### config.mk
export PLATFORM = asap7
export DESIGN_NAME = ws2812_encoder_flat
export DESIGN_NICKNAME = d
export VERILOG_FILES = /design/src/rtl/ws2812_encoder_if.sv /design/src/rtl/ws2812_encoder.sv /design/src/flat_wrapper.sv
export SDC_FILE = /design/constraint.sdc
export NUM_CORES = 1
export LEC_CHECK = 0
export BUFFER_PORTS_ARGS = -buffer_cell BUFx2_ASAP7_75t_R
export CAP_MARGIN = 20
export CORE_UTILIZATION = 53
export CORNER = BC
export CTS_CLUSTER_DIAMETER = 10
export DETAILED_ROUTE_END_ITERATION = 16
export GPL_ROUTABILITY_DRIVEN = 0
export PLACE_DENSITY = 0.79
export SLEW_MARGIN = 20
export SYNTH_ARGS = -nofsm -noshare
export SYNTH_HDL_FRONTEND = slang
export SYNTH_SLANG_ARGS = --single-unit
### constraint.sdc
# times in ps, capacitances in fF
create_clock -name clk -period 280 [get_ports clk]
set_input_delay 14 -clock clk [delete_from_list [all_inputs] [get_ports clk]]
set_output_delay 14 -clock clk [all_outputs]
set_load 5 [all_outputs]
### src/rtl/ws2812_encoder_if.sv
// ws2812_encoder_if
// Byte stream from the SPI receive stage into the WS2812 encoder.
//   in_data  : pixel byte, GRB order, MSB transmitted first
//   in_valid : in_data / in_last are valid this cycle
//   in_last  : in_data is the final byte of a frame
//   in_ready : encoder can accept a byte this cycle
// A byte moves on a rising clock edge where in_valid and in_ready are both high.
interface ws2812_encoder_if;
    logic [7:0] in_data;
    logic       in_valid;
    logic       in_last;
    logic       in_ready;

    modport master (
        output in_data,
        output in_valid,
        output in_last,
        input  in_ready
    );

    modport slave (
        input  in_data,
        input  in_valid,
        input  in_last,
        output in_ready
    );
endinterface

### src/rtl/ws2812_encoder.sv
// ws2812_encoder
// Serialises a byte stream into WS2812 single-wire timing. Each bit is one
// TBIT-cycle period that starts high for T0H ("0") or T1H ("1") cycles. A frame
// ends with TLATCH low cycles. A one-entry holding register lets the next byte
// wait while the current byte shifts, so that bytes follow each other with no gap.
// Ports:
//   clk      : 50 MHz master clock, rising edge
//   reset    : asynchronous, active-high reset
//   in_bus   : byte stream (slave side of ws2812_encoder_if)
//   out      : registered WS2812 serial line
//   busy     : high whenever the encoder is not idle
//   underrun : one-cycle pulse when a frame runs dry before its last byte
module ws2812_encoder #(
    parameter int T0H    = 20,
    parameter int T1H    = 40,
    parameter int TBIT   = 63,
    parameter int TLATCH = 2750
) (
    input  logic              clk,
    input  logic              reset,
    ws2812_encoder_if.slave   in_bus,
    output logic              out,
    output logic              busy,
    output logic              underrun
);

    localparam int MAXC = (TBIT > TLATCH) ? TBIT : TLATCH;
    localparam int CW   = ($clog2(MAXC) < 12) ? 12 : $clog2(MAXC);

    localparam logic [CW-1:0] TBIT_END   = CW'(TBIT - 1);
    localparam logic [CW-1:0] TLATCH_END = CW'(TLATCH - 1);
    localparam logic [CW-1:0] T0H_C      = CW'(T0H);
    localparam logic [CW-1:0] T1H_C      = CW'(T1H);

    typedef enum logic [1:0] {
        IDLE,
        SHIFT,
        LATCH
    } state_t;

    state_t         state, state_nxt;
    logic [7:0]     hold_data, hold_data_nxt;
    logic           hold_last, hold_last_nxt;
    logic           hold_full, hold_full_nxt;
    logic [7:0]     shift_reg, shift_nxt;
    logic           last_flag, last_flag_nxt;
    logic [2:0]     bit_idx, bit_idx_nxt;
    logic [CW-1:0]  counter, counter_nxt;
    logic [CW-1:0]  bit_high;
    logic           out_nxt;
    logic           underrun_nxt;
    logic           load;

    // in_ready depends only on a register, so there is no path from in_valid.
    assign in_bus.in_ready = ~hold_full;
    assign busy            = (state != IDLE);

    // State and datapath registers. out and underrun are registered, so the
    // line lags the state/counter by one cycle.
    always_ff @(posedge clk or posedge reset) begin
        if (reset) begin
            state     <= IDLE;
            hold_data <= 8'h00;
            hold_last <= 1'b0;
            hold_full <= 1'b0;
            shift_reg <= 8'h00;
            last_flag <= 1'b0;
            bit_idx   <= 3'd7;
            counter   <= '0;
            out       <= 1'b0;
            underrun  <= 1'b0;
        end else begin
            state     <= state_nxt;
            hold_data <= hold_data_nxt;
            hold_last <= hold_last_nxt;
            hold_full <= hold_full_nxt;
            shift_reg <= shift_nxt;
            last_flag <= last_flag_nxt;
            bit_idx   <= bit_idx_nxt;
            counter   <= counter_nxt;
            out       <= out_nxt;
            underrun  <= underrun_nxt;
        end
    end

    // Next-state logic. The current bit is always shift_reg[7]; the register
    // shifts left once per bit period. A load from the holding register happens
    // when leaving IDLE and at the end of a byte when more data is waiting.
    always_comb begin
        state_nxt     = state;
        hold_data_nxt = hold_data;
        hold_last_nxt = hold_last;
        hold_full_nxt = hold_full;
        shift_nxt     = shift_reg;
        last_flag_nxt = last_flag;
        bit_idx_nxt   = bit_idx;
        counter_nxt   = counter;
        underrun_nxt  = 1'b0;
        load          = 1'b0;
        bit_high      = shift_reg[7] ? T1H_C : T0H_C;
        out_nxt       = (state == SHIFT) && (counter < bit_high);

        case (state)
            IDLE: begin
                if (hold_full) begin
                    load      = 1'b1;
                    state_nxt = SHIFT;
                end
            end
            SHIFT: begin
                if (counter == TBIT_END) begin
                    counter_nxt = '0;
                    if (bit_idx != 3'd0) begin
                        bit_idx_nxt = bit_idx - 3'd1;
                        shift_nxt   = {shift_reg[6:0], 1'b0};
                    end else if (last_flag) begin
                        state_nxt   = LATCH;
                        bit_idx_nxt = 3'd7;
                    end else if (hold_full) begin
                        load = 1'b1;
                    end else begin
                        underrun_nxt = 1'b1;
                        state_nxt    = LATCH;
                        bit_idx_nxt  = 3'd7;
                    end
                end else begin
                    counter_nxt = counter + 1'b1;
                end
            end
            LATCH: begin
                if (counter == TLATCH_END) begin
                    state_nxt   = IDLE;
                    counter_nxt = '0;
                end else begin
                    counter_nxt = counter + 1'b1;
                end
            end
            default: begin
                state_nxt = IDLE;
            end
        endcase

        if (load) begin
            shift_nxt     = hold_data;
            last_flag_nxt = hold_last;
            hold_full_nxt = 1'b0;
            bit_idx_nxt   = 3'd7;
            counter_nxt   = '0;
        end

        // Acceptance needs an empty holding register, so it never collides
        // with a load on the same edge.
        if (in_bus.in_valid && !hold_full) begin
            hold_data_nxt = in_bus.in_data;
            hold_last_nxt = in_bus.in_last;
            hold_full_nxt = 1'b1;
        end
    end

endmodule

### src/flat_wrapper.sv
// flat-port wrapper written by rule: the top's interface ports become plain ports
module ws2812_encoder_flat 
#(
    parameter int T0H    = 20,
    parameter int T1H    = 40,
    parameter int TBIT   = 63,
    parameter int TLATCH = 2750
)
  (clk, reset, out, busy, underrun, in_bus_in_data, in_bus_in_valid, in_bus_in_last, in_bus_in_ready);
  ws2812_encoder_if in_bus_i ();
  input  logic clk;
  input  logic reset;
  output logic out;
  output logic busy;
  output logic underrun;
  input wire logic [$bits(in_bus_i.in_data)-1:0] in_bus_in_data;
  input wire logic [$bits(in_bus_i.in_valid)-1:0] in_bus_in_valid;
  input wire logic [$bits(in_bus_i.in_last)-1:0] in_bus_in_last;
  output wire logic [$bits(in_bus_i.in_ready)-1:0] in_bus_in_ready;
  assign in_bus_i.in_data = in_bus_in_data;
  assign in_bus_i.in_valid = in_bus_in_valid;
  assign in_bus_i.in_last = in_bus_in_last;
  assign in_bus_in_ready = in_bus_i.in_ready;
  ws2812_encoder #(.T0H(T0H), .T1H(T1H), .TBIT(TBIT), .TLATCH(TLATCH)) u_core (.clk(clk), .reset(reset), .in_bus(in_bus_i), .out(out), .busy(busy), .underrun(underrun));
endmodule
[After elaboration in Yosys (flattened, before gate mapping)]
Cells that the tools add are included.
W data, S select, Z words.
Storage, ports and cells
  register bits: 38
  output and inout bits: 4
Operators by class
  add/sub/neg operators: 2
  magnitude comparators: 1
  equal/unequal tests: 10
  mux-type cells: 34
  bitwise logic cells: 1
  reductions and logical operators: 14
Operators with widths (number)
  $mux W12: 3
  $mux W8: 4
  $pmux W12 S2: 1
  $mux W3: 6
  $add A12 B1 Y12 const B: 1
  $eq A12 B12 Y1 const B: 1
  $eq A12 B6 Y1 const B: 1
  $lt A12 B12 Y1: 1
  $mux W2: 6
  $mux W1: 11
  $reduce_bool A2 Y1: 5
  $mux W6: 1
  $pmux W2 S3: 1
  $reduce_and A3 Y1: 2
  $reduce_bool A3 Y1: 2
  $reduce_and A5 Y1: 1
  $ne A2 B1 Y1 const B: 2
  $ne A2 B2 Y1 const B: 2
  $ne A4 B4 Y1 const B: 1
  $ne A3 B3 Y1 const B: 1
  $sub A3 B1 Y3 const B: 1
  $eq A2 B1 Y1 const B: 1
  $eq A2 B2 Y1 const B: 1
  $logic_and A1 B1 Y1: 2
  other kinds (4): 4

[Logic depth before layout (Yosys ltp)]
Gate-level depths: netlist of the first run.
  depth in word-level cells: 7
  gate-level depth with buffers: 8
  gate-level depth less buffers: 5

[Worst setup path after synthesis of the first run]
No wires, ideal clock.
  path kind: flip-flop to flip-flop
  start: reg u_core.hold_full
  end: reg u_core.counter[11]
  arrival: 214.1 ps
  data required time: 265.3 ps
  setup slack: 51.2 ps
  stages on the path, launching flop included: 7
  period minus slack after synthesis: 228.8 ps
  cell sequence: DFFASRHQNx1 > AND3x1 > OR5x1 > BUFx2 > OR5x1 > XOR2x2 > OA21x2
On the way
  word-level cells in the longest chain between the ends: 6
  elaborated cells on any way between the ends: 7
Ends and longest elaborated chain
  start: declaration: RTL line ws2812_encoder.sv:44  | logic hold_full, hold_full_nxt;
  start signal: assignment: RTL line ws2812_encoder.sv:76  | hold_full <= hold_full_nxt;
  $mux W1 *: RTL line ws2812_encoder.sv:105, ws2812_encoder.sv:119
  $mux W1: RTL line ws2812_encoder.sv:116  | end else if (last_flag) begin
  $mux W1: RTL line ws2812_encoder.sv:113  | if (bit_idx != 3'd0) begin
  $mux W1: RTL line ws2812_encoder.sv:111  | if (counter == TBIT_END) begin
  $pmux W1 S2 *: RTL line ws2812_encoder.sv:103  | case (state)
  $reduce_bool A3 Y1 (no line) / $mux W12 (equally long branches)
  end signal: assignment: RTL line ws2812_encoder.sv:80  | counter <= counter_nxt;
  end: declaration: RTL line ws2812_encoder.sv:48  | logic [CW-1:0] counter, counter_nxt;
Every way passes the cells marked *; elsewhere a longest branch is shown, timed or not.
A chain may end at the register's enable or synchronous reset.

[Worst setup path after layout of the first run]
  start: reg u_core.state[0]
  end: reg u_core.counter[2]
On the way
  word-level cells in the longest chain between the ends: 3
  elaborated cells on any way between the ends: 7
Ends and longest elaborated chain
  start: declaration: RTL line ws2812_encoder.sv:41  | state_t state, state_nxt;
  start signal: assignment: RTL line ws2812_encoder.sv:73  | state <= state_nxt;
  $eq A2 B1 Y1, or another cell as far along: RTL line ws2812_encoder.sv:103
  $pmux W1 S2 / $pmux W12 S2 (equally long branches): RTL line ws2812_encoder.sv:103
  $reduce_bool A3 Y1 (no line) / $mux W12 (equally long branches)
Several ways; a longest one is shown, not always the timed one.

==> metrics.md, run 1 <==
| Metric | Value |
|---|---|
| Maxcap violations | 0 |
| Max FFs per register | 12 |
| I/O pins | 16 |
| DRC viols | 0 |
| Synthesized area | 32.4 sq um |
| CTS tree | done |
| RSZ-0062 raised after global routing | no |
| Seq/Total Area, Yosys | between 40% and 50% |
| Inserted Diodes | 0 |
| Die Ht | about 10 um |
| Yosys top cell area share | about 44% |
| Status | finished clean |
| CP max stage delay | around 70 ps |
| Setup-failing EPs final | 0 |
| FF+latch count, synth | 38 |
| M2 wire length | approximately 220 um |
| Netlist cell types | 28 |
| Layout cell share with drive strength beyond 1 | between 30% and 40% |
| Die Area | a little under 100 sq um |
| Initial Util | a little under three fifths |
| Number of global-route vias before repair | 1995 |
| CP Capture Type | flop |
| Crit path depth | 5 |
| CTS Buf Count | 5 |
| Placed instance area | between 30 and 40 sq um |
| Pre-antenna DRT Iters | 4 |
| Finished Cell Area | roughly 38 sq um |
| Pwr Density | about 19000 nW/um^2 |
| Vias/cell | between 6 and 7 |
| DRT Wirelength | 540 um |
| Hpwl dp | between 400 and 500 um |
| Mean post-synth cell area | between 0.1 and 0.15 sq um |
| Core ar. | approximately 59 sq um |
| CP max stage cell | DFFASRHQNx1 |
| Setup bufs post-CTS | 0 |
| Tmin final | ~240 ps |
| Peak supply drop | around 0.0034 V |
| Multi-input logic area | approximately 16 sq um |
| Root buf cell | BUFx2 |
| Detailed Route Iter0 Violations | 39 |
| Required time of the worst setup path | just over 300 ps |
| Achievable Freq | 4230 MHz |
| Slew Limit Fails | 0 |
| Setup TNS | 0 ps |
| CP Buf/Inv Count | 1 |
| WL M3 | between 200 and 300 um |
| Largest area contributor in the netlist | DFFASRHQNx1 |
| Synth Warn # | 1 |
| Hold Slack | roughly 5.5 ps |
| Routed wl M4 | around 52 um |
| WL per Instance | ~1.5 um |
| Port-buffer cells | 15 |
| Min-delay worst type | input pin to async pin |
| Sequential Area | around 14 sq um |
| Leading cell type in the layout, fill and taps excluded | BUFx2 |
| Nets | approximately 310 |
| Tcrit/Tclk final | a little over four fifths |
| First-pass GRT wire length | ~920 um |
| WP data arrival | 262 ps |
| Slew @ Worst Pin | approximately 150 ps |
| Clock Pin Slew Worst Setup and Hold Paths | roughly 25 ps |
| Number of H-tree levels | 2 |
| Leak | between 15 and 20 nW |
| Insertion delay to the later sink of the worst-skew pair | 39 ps |
| Vias | 2279 |
| Post-CTS sizing | 0 |
| Gr ovfl total | 0 |
| WS Path Type | flop to flop |
| CP Cell Sequence | INVx1 -> NAND2x1 -> AOI21x1 -> AOI22x1 -> OA211x2 |
| Clock skew | about 3.8 ps |
| Layout area overhead | 18.5% |
| GRT Overall Usage | under 10% |
| Pin count of the biggest net entering global routing | 24 |
| Mapped Cells | about 230 |
| Most frequent cells in the layout | 41 x BUFx2, 38 x DFFASRHQNx1, 38 x TIEHIx1 |
| Worst R2R Path Depth | 5 |
| Crit-path leading delay family | compound AO/OA/AOI/OAI gates |
| Clk buf depth | 2 |
| Final Hold Viols | 0 |
| Rows | 28 |
| Largest cells by area after synthesis | DFFASRHQNx1 44%, OA21x2 8.5%, AO21x1 6.7% |
| Clock Sinks | 38 |
| Slew headroom | between 50% and 60% |
| # fillers | roughly 300 |
| Die Span X | between 9 and 10 um |
| Top fanout value on the critical path | 13 |
| Antenna Nets Post-Route | 0 |
| Worst setup SP type | flop |
metal layers:
metal / part of all wire [%] / GRT usage (%)
M3: 49 / 13.5
M2: 40 / 17.8
M4: 9.6 / 2.37
M5: 1.7 / 1.86
M7: 0 / 0
M6: 0 / 0
worst reg2reg max path, stage delays in order, from the launching register on:
cell and delay, ps:
DFFASRHQNx1 70, INVx1 17, NAND2x1 30, AOI21x1 42, AOI22x1 38, OA211x2 28
Yosys cell counts (all sizes together):
master / n
NAND2: 25
OA21: 27
TIEHI: 1
NAND3: 2
AO211: 1
AND2: 10
AND4: 1
AND3: 10
INV: 23
XOR2: 6
AOI21: 2
NOR2: 2
BUF: 10
OR5: 5
AOI221: 3
DFFASRHQN: 38
OAI21: 10
AO22: 1
AO32: 1
OR3: 7
AOI22: 1
OR4: 3
OR2: 4
AO21: 26
OA211: 9
path summary, 6_finish.rpt:
path	start	endpoint	slack (ps)
worst max-delay path	u_core.state[0]$_DFFE_PP0P_	u_core.counter[2]$_DFFE_PP0P_	44
worst min-delay path	reset	u_core.hold_data[0]$_DFFE_PP0P_	5
worst max register to register	u_core.state[0]$_DFFE_PP0P_	u_core.counter[2]$_DFFE_PP0P_	44
worst min register to register	u_core.hold_data[0]$_DFFE_PP0P_	u_core.shift_reg[0]$_DFFE_PP0P_	37
max in group asynchronous	reset	u_core.counter[4]$_DFFE_PP0P_	204
min in group clk	in_bus_in_data[6]	u_core.hold_data[6]$_DFFE_PP0P_	10
final cells by class:
type	count	area share, %
repair buffers	38	7.32
tie cells	38	4.32
flip-flops and latches	38	37.5
well taps	56	4.25
clock buffers	8	2.20
inverters	23	2.62
multi-input cells	156	41.8
logic make-up after synthesis:
group / Yosys count / share of synthesized area [%]
compound gates: 81 / 26.9
flops: 38 / 44.4
simple gates: 69 / 19.7
buf+inv: 33 / 5.89
xor+xnor: 6 / 2.97
other cells: 1 / 0.135
where the power goes:
part | switching, W | internal [W] | total (W)
combinational | 0.000136 | 0.000160 | 0.000295
clock | 0.0000663 | 0.0000687 | 0.000135
sequential | 0.0000574 | 0.000249 | 0.000306
timing repair:
action / in CTS / in global routing
endpoints found under the hold margin: 10 / 0
hold buffers: 20 / 0
endpoints found under the setup margin: 0 / 0
stage by stage:
| step | setup slack [ps] | util (%) | total power (W) | cells |
|---|---|---|---|---|
| final | 43.6 | 65.4 | 0.000737 | 357 |
| after global routing | 30.0 | 65.4 | 0.000761 | 357 |
| after CTS | 44.7 | 65.4 | 0.000738 | 357 |
| after detailed placement | 47.7 | 61.5 | 0.000600 | 329 |
| after global placement | 50.9 | 61.5 | 0.000596 | 329 |
| after floorplan | 51.2 | - | 0.000573 | 265 |
(Power assumes the default switching activity.)
==> run 2: changes to the inputs <==
--- a/config.mk
+++ b/config.mk
@@ -12,7 +12,7 @@
 export CTS_CLUSTER_DIAMETER = 10
 export DETAILED_ROUTE_END_ITERATION = 16
 export GPL_ROUTABILITY_DRIVEN = 0
-export PLACE_DENSITY = 0.79
+export PLACE_DENSITY = 0.82
 export SLEW_MARGIN = 20
 export SYNTH_ARGS = -nofsm -noshare
 export SYNTH_HDL_FRONTEND = slang
==> constraint.sdc (replaced) <==
# times in ps, capacitances in fF
create_clock -name clk -period 199 [get_ports clk]
set_input_delay 9.95 -clock clk [delete_from_list [all_inputs] [get_ports clk]]
set_output_delay 9.95 -clock clk [all_outputs]
set_load 5 [all_outputs]
==> run 2 against run 1 <==
Compared with the run above:
- the flow now finishes with violations (negative setup slack)
- wire length rose by 11%
- sequential cell count did not move
- combinational power rose by 81%
- die area did not move
- cell count rose by 10%
- largest cell class unchanged
- highest routed layer unchanged
==> metrics.md, run 2 (synthesis gave the netlist of run 1 again) <==
| Metric | Value |
|---|---|
| Int Pwr | around 0.00074 W |
| Port-buffer cells | 15 |
| Utilization after layout | between 70 and 80% |
| Top fanout value on the critical path | 8 |
| Worst r2r src | u_core.counter[4]$_DFFE_PP0P_ |
| Final cell count without fillers | 393 |
| Nets | 348 |
| Failing checks | negative setup slack |
| Gr ovfl total | 0 |
| Placed instance area | between 30 and 40 sq um |
| Number of global-route vias before repair | about 2200 |
| Combinational power share | between 40% and 50% |
| Pin count of the biggest net entering global routing | 19 |
| Leak | between 20 and 25 nW |
| Pre-antenna DRT Iters | 4 |
| Leading cell type in the layout, fill and taps excluded | BUFx2 |
| Setup-failing EPs final | 13 |
| WP data arrival | 235 ps |
| Core ar. | 58.8 sq um |
| Root buf cell | BUFx2 |
| WL per Instance | between 1.5 and 2 um |
| Worst R2R Path Depth | 6 |
| Most frequent cells in the layout | 42 x BUFx2, 38 x DFFASRHQNx1, 38 x TIEHIx1 |
| WS Path Type | flop to flop |
| Net Switching | 0.000385 W |
| Hold EP | u_core.hold_data[1]$_DFFE_PP0P_ |
| I/O pins | 16 |
| Clock Pin Slew Worst Setup and Hold Paths | between 20 and 30 ps |
| GRT Overall Usage | under 10% |
| Final Hold Viols | 0 |
| Die Span X | a little under 10 um |
| Finished Cell Area | about 42 sq um |
| DRT Wirelength | 600 um |
| CTS Buf Count | 5 |
| Fin worst setup slack | -9.61 ps |
| Vias/cell | ~6.3 |
| Detailed Route Iter0 Violations | 47 |
| Slew headroom | between 50% and 60% |
| Slew @ Worst Pin | around 130 ps |
| Clock Sinks | 38 |
| Insertion delay to the later sink of the worst-skew pair | approximately 39 ps |
| Worst setup SP type | flop |
| Hold Path Stages | 4 |
| Initial Util | 55.2% |
| First-pass GRT wire length | about 1.0 mm |
| CP Capture Type | flop |
| Achievable Freq | roughly 4800 MHz |
| Setup TNS | -91.3 ps |
| Pwr Density | 26900 nW/um^2 |
| Tcrit/Tclk final | 105% |
| Vias | around 2500 |
| Inserted Diodes | 0 |
| Status | finished, violations left |
| Die Area | about 96 sq um |
| Required time of the worst setup path | between 200 and 250 ps |
| Max FFs per register | 12 |
| Die Ht | just under 10 um |
| Layout cell share with drive strength beyond 1 | between 40% and 50% |
| Rows | 28 |
| Antenna Nets Post-Route | 0 |
| Peak supply drop | slightly above 0.007 V |
| Slew Limit Fails | 0 |
| RSZ-0062 raised after global routing | yes |
| DRC viols | 0 |
| Clock skew | around 3.7 ps |
| Placed insts | between 300 and 400 |
| R2R setup slack | -10 ps |
| Min-delay worst type | input pin to flop |
| Sw Share | between 30% and 40% |
| Layout area overhead | 29.0% |
| Tmin final | roughly 210 ps |
| Reg2Reg Capture Point | u_core.shift_reg[3]$_DFFE_PP0P_ |
| Clock power frac | roughly 17% |
| Clk buf depth | 2 |
| Number of H-tree levels | 2 |
| Maxcap violations | 0 |
| Hold_sp | in_bus_in_data[1] |
| Hpwl dp | roughly 420 um |
| Sequential power share | a little over a third |
| CTS tree | done |
==> run 2: cell types whose count changed in the layout (fill, tap and decap cells not counted) <==
cell     previous run  this run
INVx1              23        22
OR2x2               4         3
NAND2x2             0         2
OR2x6               0         1
BUFx6f              0         1
BUFx2              41        42
NAND2x1            25        23
BUFx3               3        37
INVx2               0         1
==> run 2: final cells by class <==
| cell class | count | area (sq um) |
|---|---|---|
| Fill cell | 265 | 16.9 |
| Tap cell | 56 | 1.63 |
| Clock buffer | 8 | 0.846 |
| Timing Repair Buffer | 74 | 6.01 |
| Inverter | 23 | 1.02 |
| Multi-Input combinational cell | 156 | 16.3 |
| Sequential cell | 38 | 14.4 |
| Tie cell | 38 | 1.66 |
==> run 2: worst max-delay path: stages (launching register included) <==
cell and delay, ps:
DFFASRHQNx1 53, OR4x1 34, OR5x1 36, OAI21x1 22
BUFx3 24, AO21x1 14, AO21x1 13
==> run 2: worst max path at each step <==
| stage | to | from | slack, ps | cells past startpoint |
|---|---|---|---|---|
| after floorplan | u_core.counter[11]$_DFFE_PP0P_ | u_core.hold_full$_DFFE_PP0P_ | -26 | 6 |
| after global placement | u_core.shift_reg[1]$_DFFE_PP0P_ | u_core.counter[4]$_DFFE_PP0P_ | -9 | 6 |
| after detailed placement | u_core.shift_reg[2]$_DFFE_PP0P_ | u_core.counter[4]$_DFFE_PP0P_ | -12 | 6 |
| after CTS | u_core.shift_reg[2]$_DFFE_PP0P_ | u_core.counter[4]$_DFFE_PP0P_ | -9 | 6 |
| after global routing | u_core.shift_reg[3]$_DFFE_PP0P_ | u_core.counter[4]$_DFFE_PP0P_ | -12 | 6 |
| final | u_core.shift_reg[3]$_DFFE_PP0P_ | u_core.counter[4]$_DFFE_PP0P_ | -10 | 6 |
==> run 2: power by group through the flow <==
stage	combinational, W	clock (W)	sequential (W)
2_1_floorplan	0.000377	0	0.000430
3_3_place_gp	0.000489	0	0.000412
3_5_place_dp	0.000494	0	0.000414
4_1_cts	0.000518	0.000191	0.000405
5_1_grt	0.000557	0.000198	0.000411
6_report	0.000533	0.000190	0.000405
==> run 2: routing by layer <==
metal | vias to the layer above | track usage (%) | routed length, um
M7 | - | 0 | 0
M6 | 0 | 0 | 0
M5 | 0 | 2.21 | 13
M4 | 9 | 2.46 | 62
M3 | 160 | 15.8 | 304
M2 | 1334 | 18.8 | 220
M1 | 970 | - | -
==> run 2: what timing repair did <==
item	4_1_cts	5_1_grt
hold endpoints to repair	23	0
hold buffers	21	0
setup endpoints to repair	20	21
pin swaps	15	13
setup buffers	2	6
gates cloned	0	0
gates resized for setup	2	1
==> run 2: metrics by stage <==
stage	power [W]	setup WS (ps)	hold WS, ps
6_report	0.00113	-9.61	6.34
5_1_grt	0.00116	-12.3	4.44
4_1_cts	0.00111	-8.89	5.23
3_5_place_dp	0.000908	-11.9	26.4
3_3_place_gp	0.000901	-9.00	26.3
2_1_floorplan	0.000807	-26.3	14.4
==> run 3: changes to the inputs <==
--- a/config.mk
+++ b/config.mk
@@ -7,12 +7,15 @@
 export LEC_CHECK = 0
 export BUFFER_PORTS_ARGS = -buffer_cell BUFx2_ASAP7_75t_R
 export CAP_MARGIN = 20
-export CORE_UTILIZATION = 53
+export CELL_PAD_IN_SITES_DETAIL_PLACEMENT = 1
+export CELL_PAD_IN_SITES_GLOBAL_PLACEMENT = 1
+export CORE_UTILIZATION = 44
 export CORNER = BC
 export CTS_CLUSTER_DIAMETER = 10
 export DETAILED_ROUTE_END_ITERATION = 16
 export GPL_ROUTABILITY_DRIVEN = 0
-export PLACE_DENSITY = 0.82
+export PLACE_DENSITY = 0.83
+export RECOVER_POWER = 50
 export SLEW_MARGIN = 20
 export SYNTH_ARGS = -nofsm -noshare
 export SYNTH_HDL_FRONTEND = slang
==> run 3 against run 2 <==
Compared with the run above:
- the run ends with negative hold slack, negative setup slack unresolved
- clock-buffer cell count unchanged
- sequential share of layout area down 1.3 points
- global-route usage up 1.2 points
- combinational power up 9.0%
- power up 4.9%
- first-iteration DRC count down 6.4%
- core utilization down 10 points
- critical path depth up 1
- hold slack worse by 6.7 ps
==> metrics.md, run 3 (synthesis gave the netlist of run 1 again) <==
| Metric | Value |
|---|---|
| Rows | 31 |
| I/O pins | 16 |
| Inserted Diodes | 0 |
| WL per Instance | between 2 and 2.5 um |
| Setup-failing EPs final | 20 |
| Vias/cell | between 7 and 8 |
| Gr ovfl total | 0 |
| Most frequent cells in the layout | 48 x BUFx3, 44 x BUFx2, 38 x DFFASRHQNx1, 38 x TIEHIx1, 28 x OA21x2 |
| # fillers | around 540 |
| Number of H-tree levels | 2 |
| Achievable Freq | around 4700 MHz |
| Detailed Route Iter0 Violations | 44 |
| Fin worst setup slack | -15.1 ps |
| WS Path Type | flop to flop |
| Layout area overhead | 33.9% |
| Clk buf depth | 2 |
| Clock skew | about 5.5 ps |
| Slew @ Worst Pin | 110 ps |
| Peak supply drop | around 0.0054 V |
| Number of global-route vias before repair | around 2600 |
| Slew Limit Fails | 0 |
| CP Capture Type | flop |
| Worst setup SP type | flop |
| DRC viols | 0 |
| Core ar. | a little over 70 sq um |
| Clock Sinks | 38 |
| Multi-input logic area | 16.6 sq um |
| CTS Buf Count | 5 |
| Min-delay worst type | input pin to async pin |
| Pin count of the biggest net entering global routing | 19 |
| Max FFs per register | 12 |
| Tmin final | between 200 and 250 ps |
| WL M3 | roughly 540 um |
| CTS tree | done |
| Die Ht | roughly 11 um |
| Hpwl dp | 499 um |
| Leak | roughly 26 nW |
| Initial Util | 45.4% |
| Hold Slack | -0.373 ps |
| Pwr Density | between 20000 and 30000 nW/um^2 |
| Slew headroom | about two thirds |
| Routed wl M4 | between 100 and 150 um |
| Leading cell type in the layout, fill and taps excluded | BUFx3 |
| Vias | a little under 3000 |
| Antenna Nets Post-Route | 0 |
| Die Span X | 10.6 um |
| Die Area | 112 sq um |
| Utilization after layout | about three fifths |
| Failing checks | negative hold slack, negative setup slack |
| Layout cell share with drive strength beyond 1 | between 40% and 50% |
| Status | finished, violations left |
| First-pass GRT wire length | 1.31 mm |
| Root buf cell | BUFx2 |
| M2 wire length | 321 um |
| Maxcap violations | 0 |
| RSZ-0062 raised after global routing | yes |
| Top fanout value on the critical path | 8 |
| Final Hold Viols | 2 |
| WP data arrival | between 200 and 250 ps |
| DRT Wirelength | 992 um |
| Port-buffer cells | 15 |
| Required time of the worst setup path | about 220 ps |
| Clock Pin Slew Worst Setup and Hold Paths | 30 ps |
| Sequential Area | 14.4 sq um |
| Nets | roughly 360 |
| Insertion delay to the later sink of the worst-skew pair | a little over 40 ps |
| GRT Overall Usage | under 10% |
| Pre-antenna DRT Iters | 3 |
| Tcrit/Tclk final | 108% |
## run 3: cell types whose count changed in the layout (fill, tap and decap cells not counted), sizes merged
cell and change:
BUF +13, OA21 +1, OAI21 +1
## run 3: routing by layer
metal	GRT usage, %	part of all wire, %
M2	20.2	32
M3	20.7	54
M4	2.21	12
M5	1.51	1.6
M6	0	0
M7	0	0
## run 3: timing repair
item | CTS | global route
cloned | 2 | 0
setup buffers | 9 | 10
resized for setup | 3 | 3
hold buffers | 21 | 0
pin swaps | 17 | 19
hold endpoints to repair | 20 | 0
endpoints found under the setup margin | 19 | 25
## run 3: area by class of cell
cell class | count | share of cell area (%)
tie cells | 38 | 3.83
inverters | 23 | 2.42
repair buffers | 87 | 16.4
clock buffers | 8 | 1.95
well taps | 62 | 4.16
flip-flops and latches | 38 | 33.2
multi-input cells | 158 | 38.1
## run 3: worst max-delay path, cell delays in order (launching register included)
cell and delay (ps):
DFFASRHQNx1 56, BUFx3 22, BUFx3 15, NOR2x1 10, OR3x1 30, NAND2x1 24
OA211x2 25, AO21x1 14
## run 3: stage by stage
stage          total power, W  instances  cell area (sq um)  TNS (ps)  worst slack, ps
2_1_floorplan        0.000807        265               34.2      -131            -26.3
3_3_place_gp         0.000906        364               39.0     -24.1            -3.18
3_5_place_dp         0.000915        364               39.0     -67.8            -7.92
4_1_cts               0.00113        404               42.5     -53.7            -6.06
5_1_grt               0.00121        414               43.4      -208            -16.9
6_report              0.00118        414               43.4      -160            -15.1
## run 3: path summary, 6_finish.rpt
kind,slack [ps],end,depth (start not counted),start
max,-15,u_core.shift_reg[1]$_DFFE_PP0P_,7,u_core.state[0]$_DFFE_PP0P_
min,-0.4,u_core.counter[6]$_DFFE_PP0P_,3,reset
max reg2reg,-15,u_core.shift_reg[1]$_DFFE_PP0P_,7,u_core.state[0]$_DFFE_PP0P_
min reg2reg,41,u_core.bit_idx[2]$_DFFE_PP1P_,1,u_core.bit_idx[2]$_DFFE_PP1P_
max in group asynchronous,125,u_core.counter[5]$_DFFE_PP0P_,4,reset
min in group clk,6,u_core.hold_data[4]$_DFFE_PP0P_,4,in_bus_in_data[4]
## run 3: power by group
| group | leakage [nW] | switching [W] | internal [W] |
|---|---|---|---|
| Clock | 0.641 | 0.0000988 | 0.0000968 |
| Combinational | 21.1 | 0.000277 | 0.000304 |
| Sequential | 4.31 | 0.0000568 | 0.000350 |
| Total | 26.1 | 0.000433 | 0.000750 |
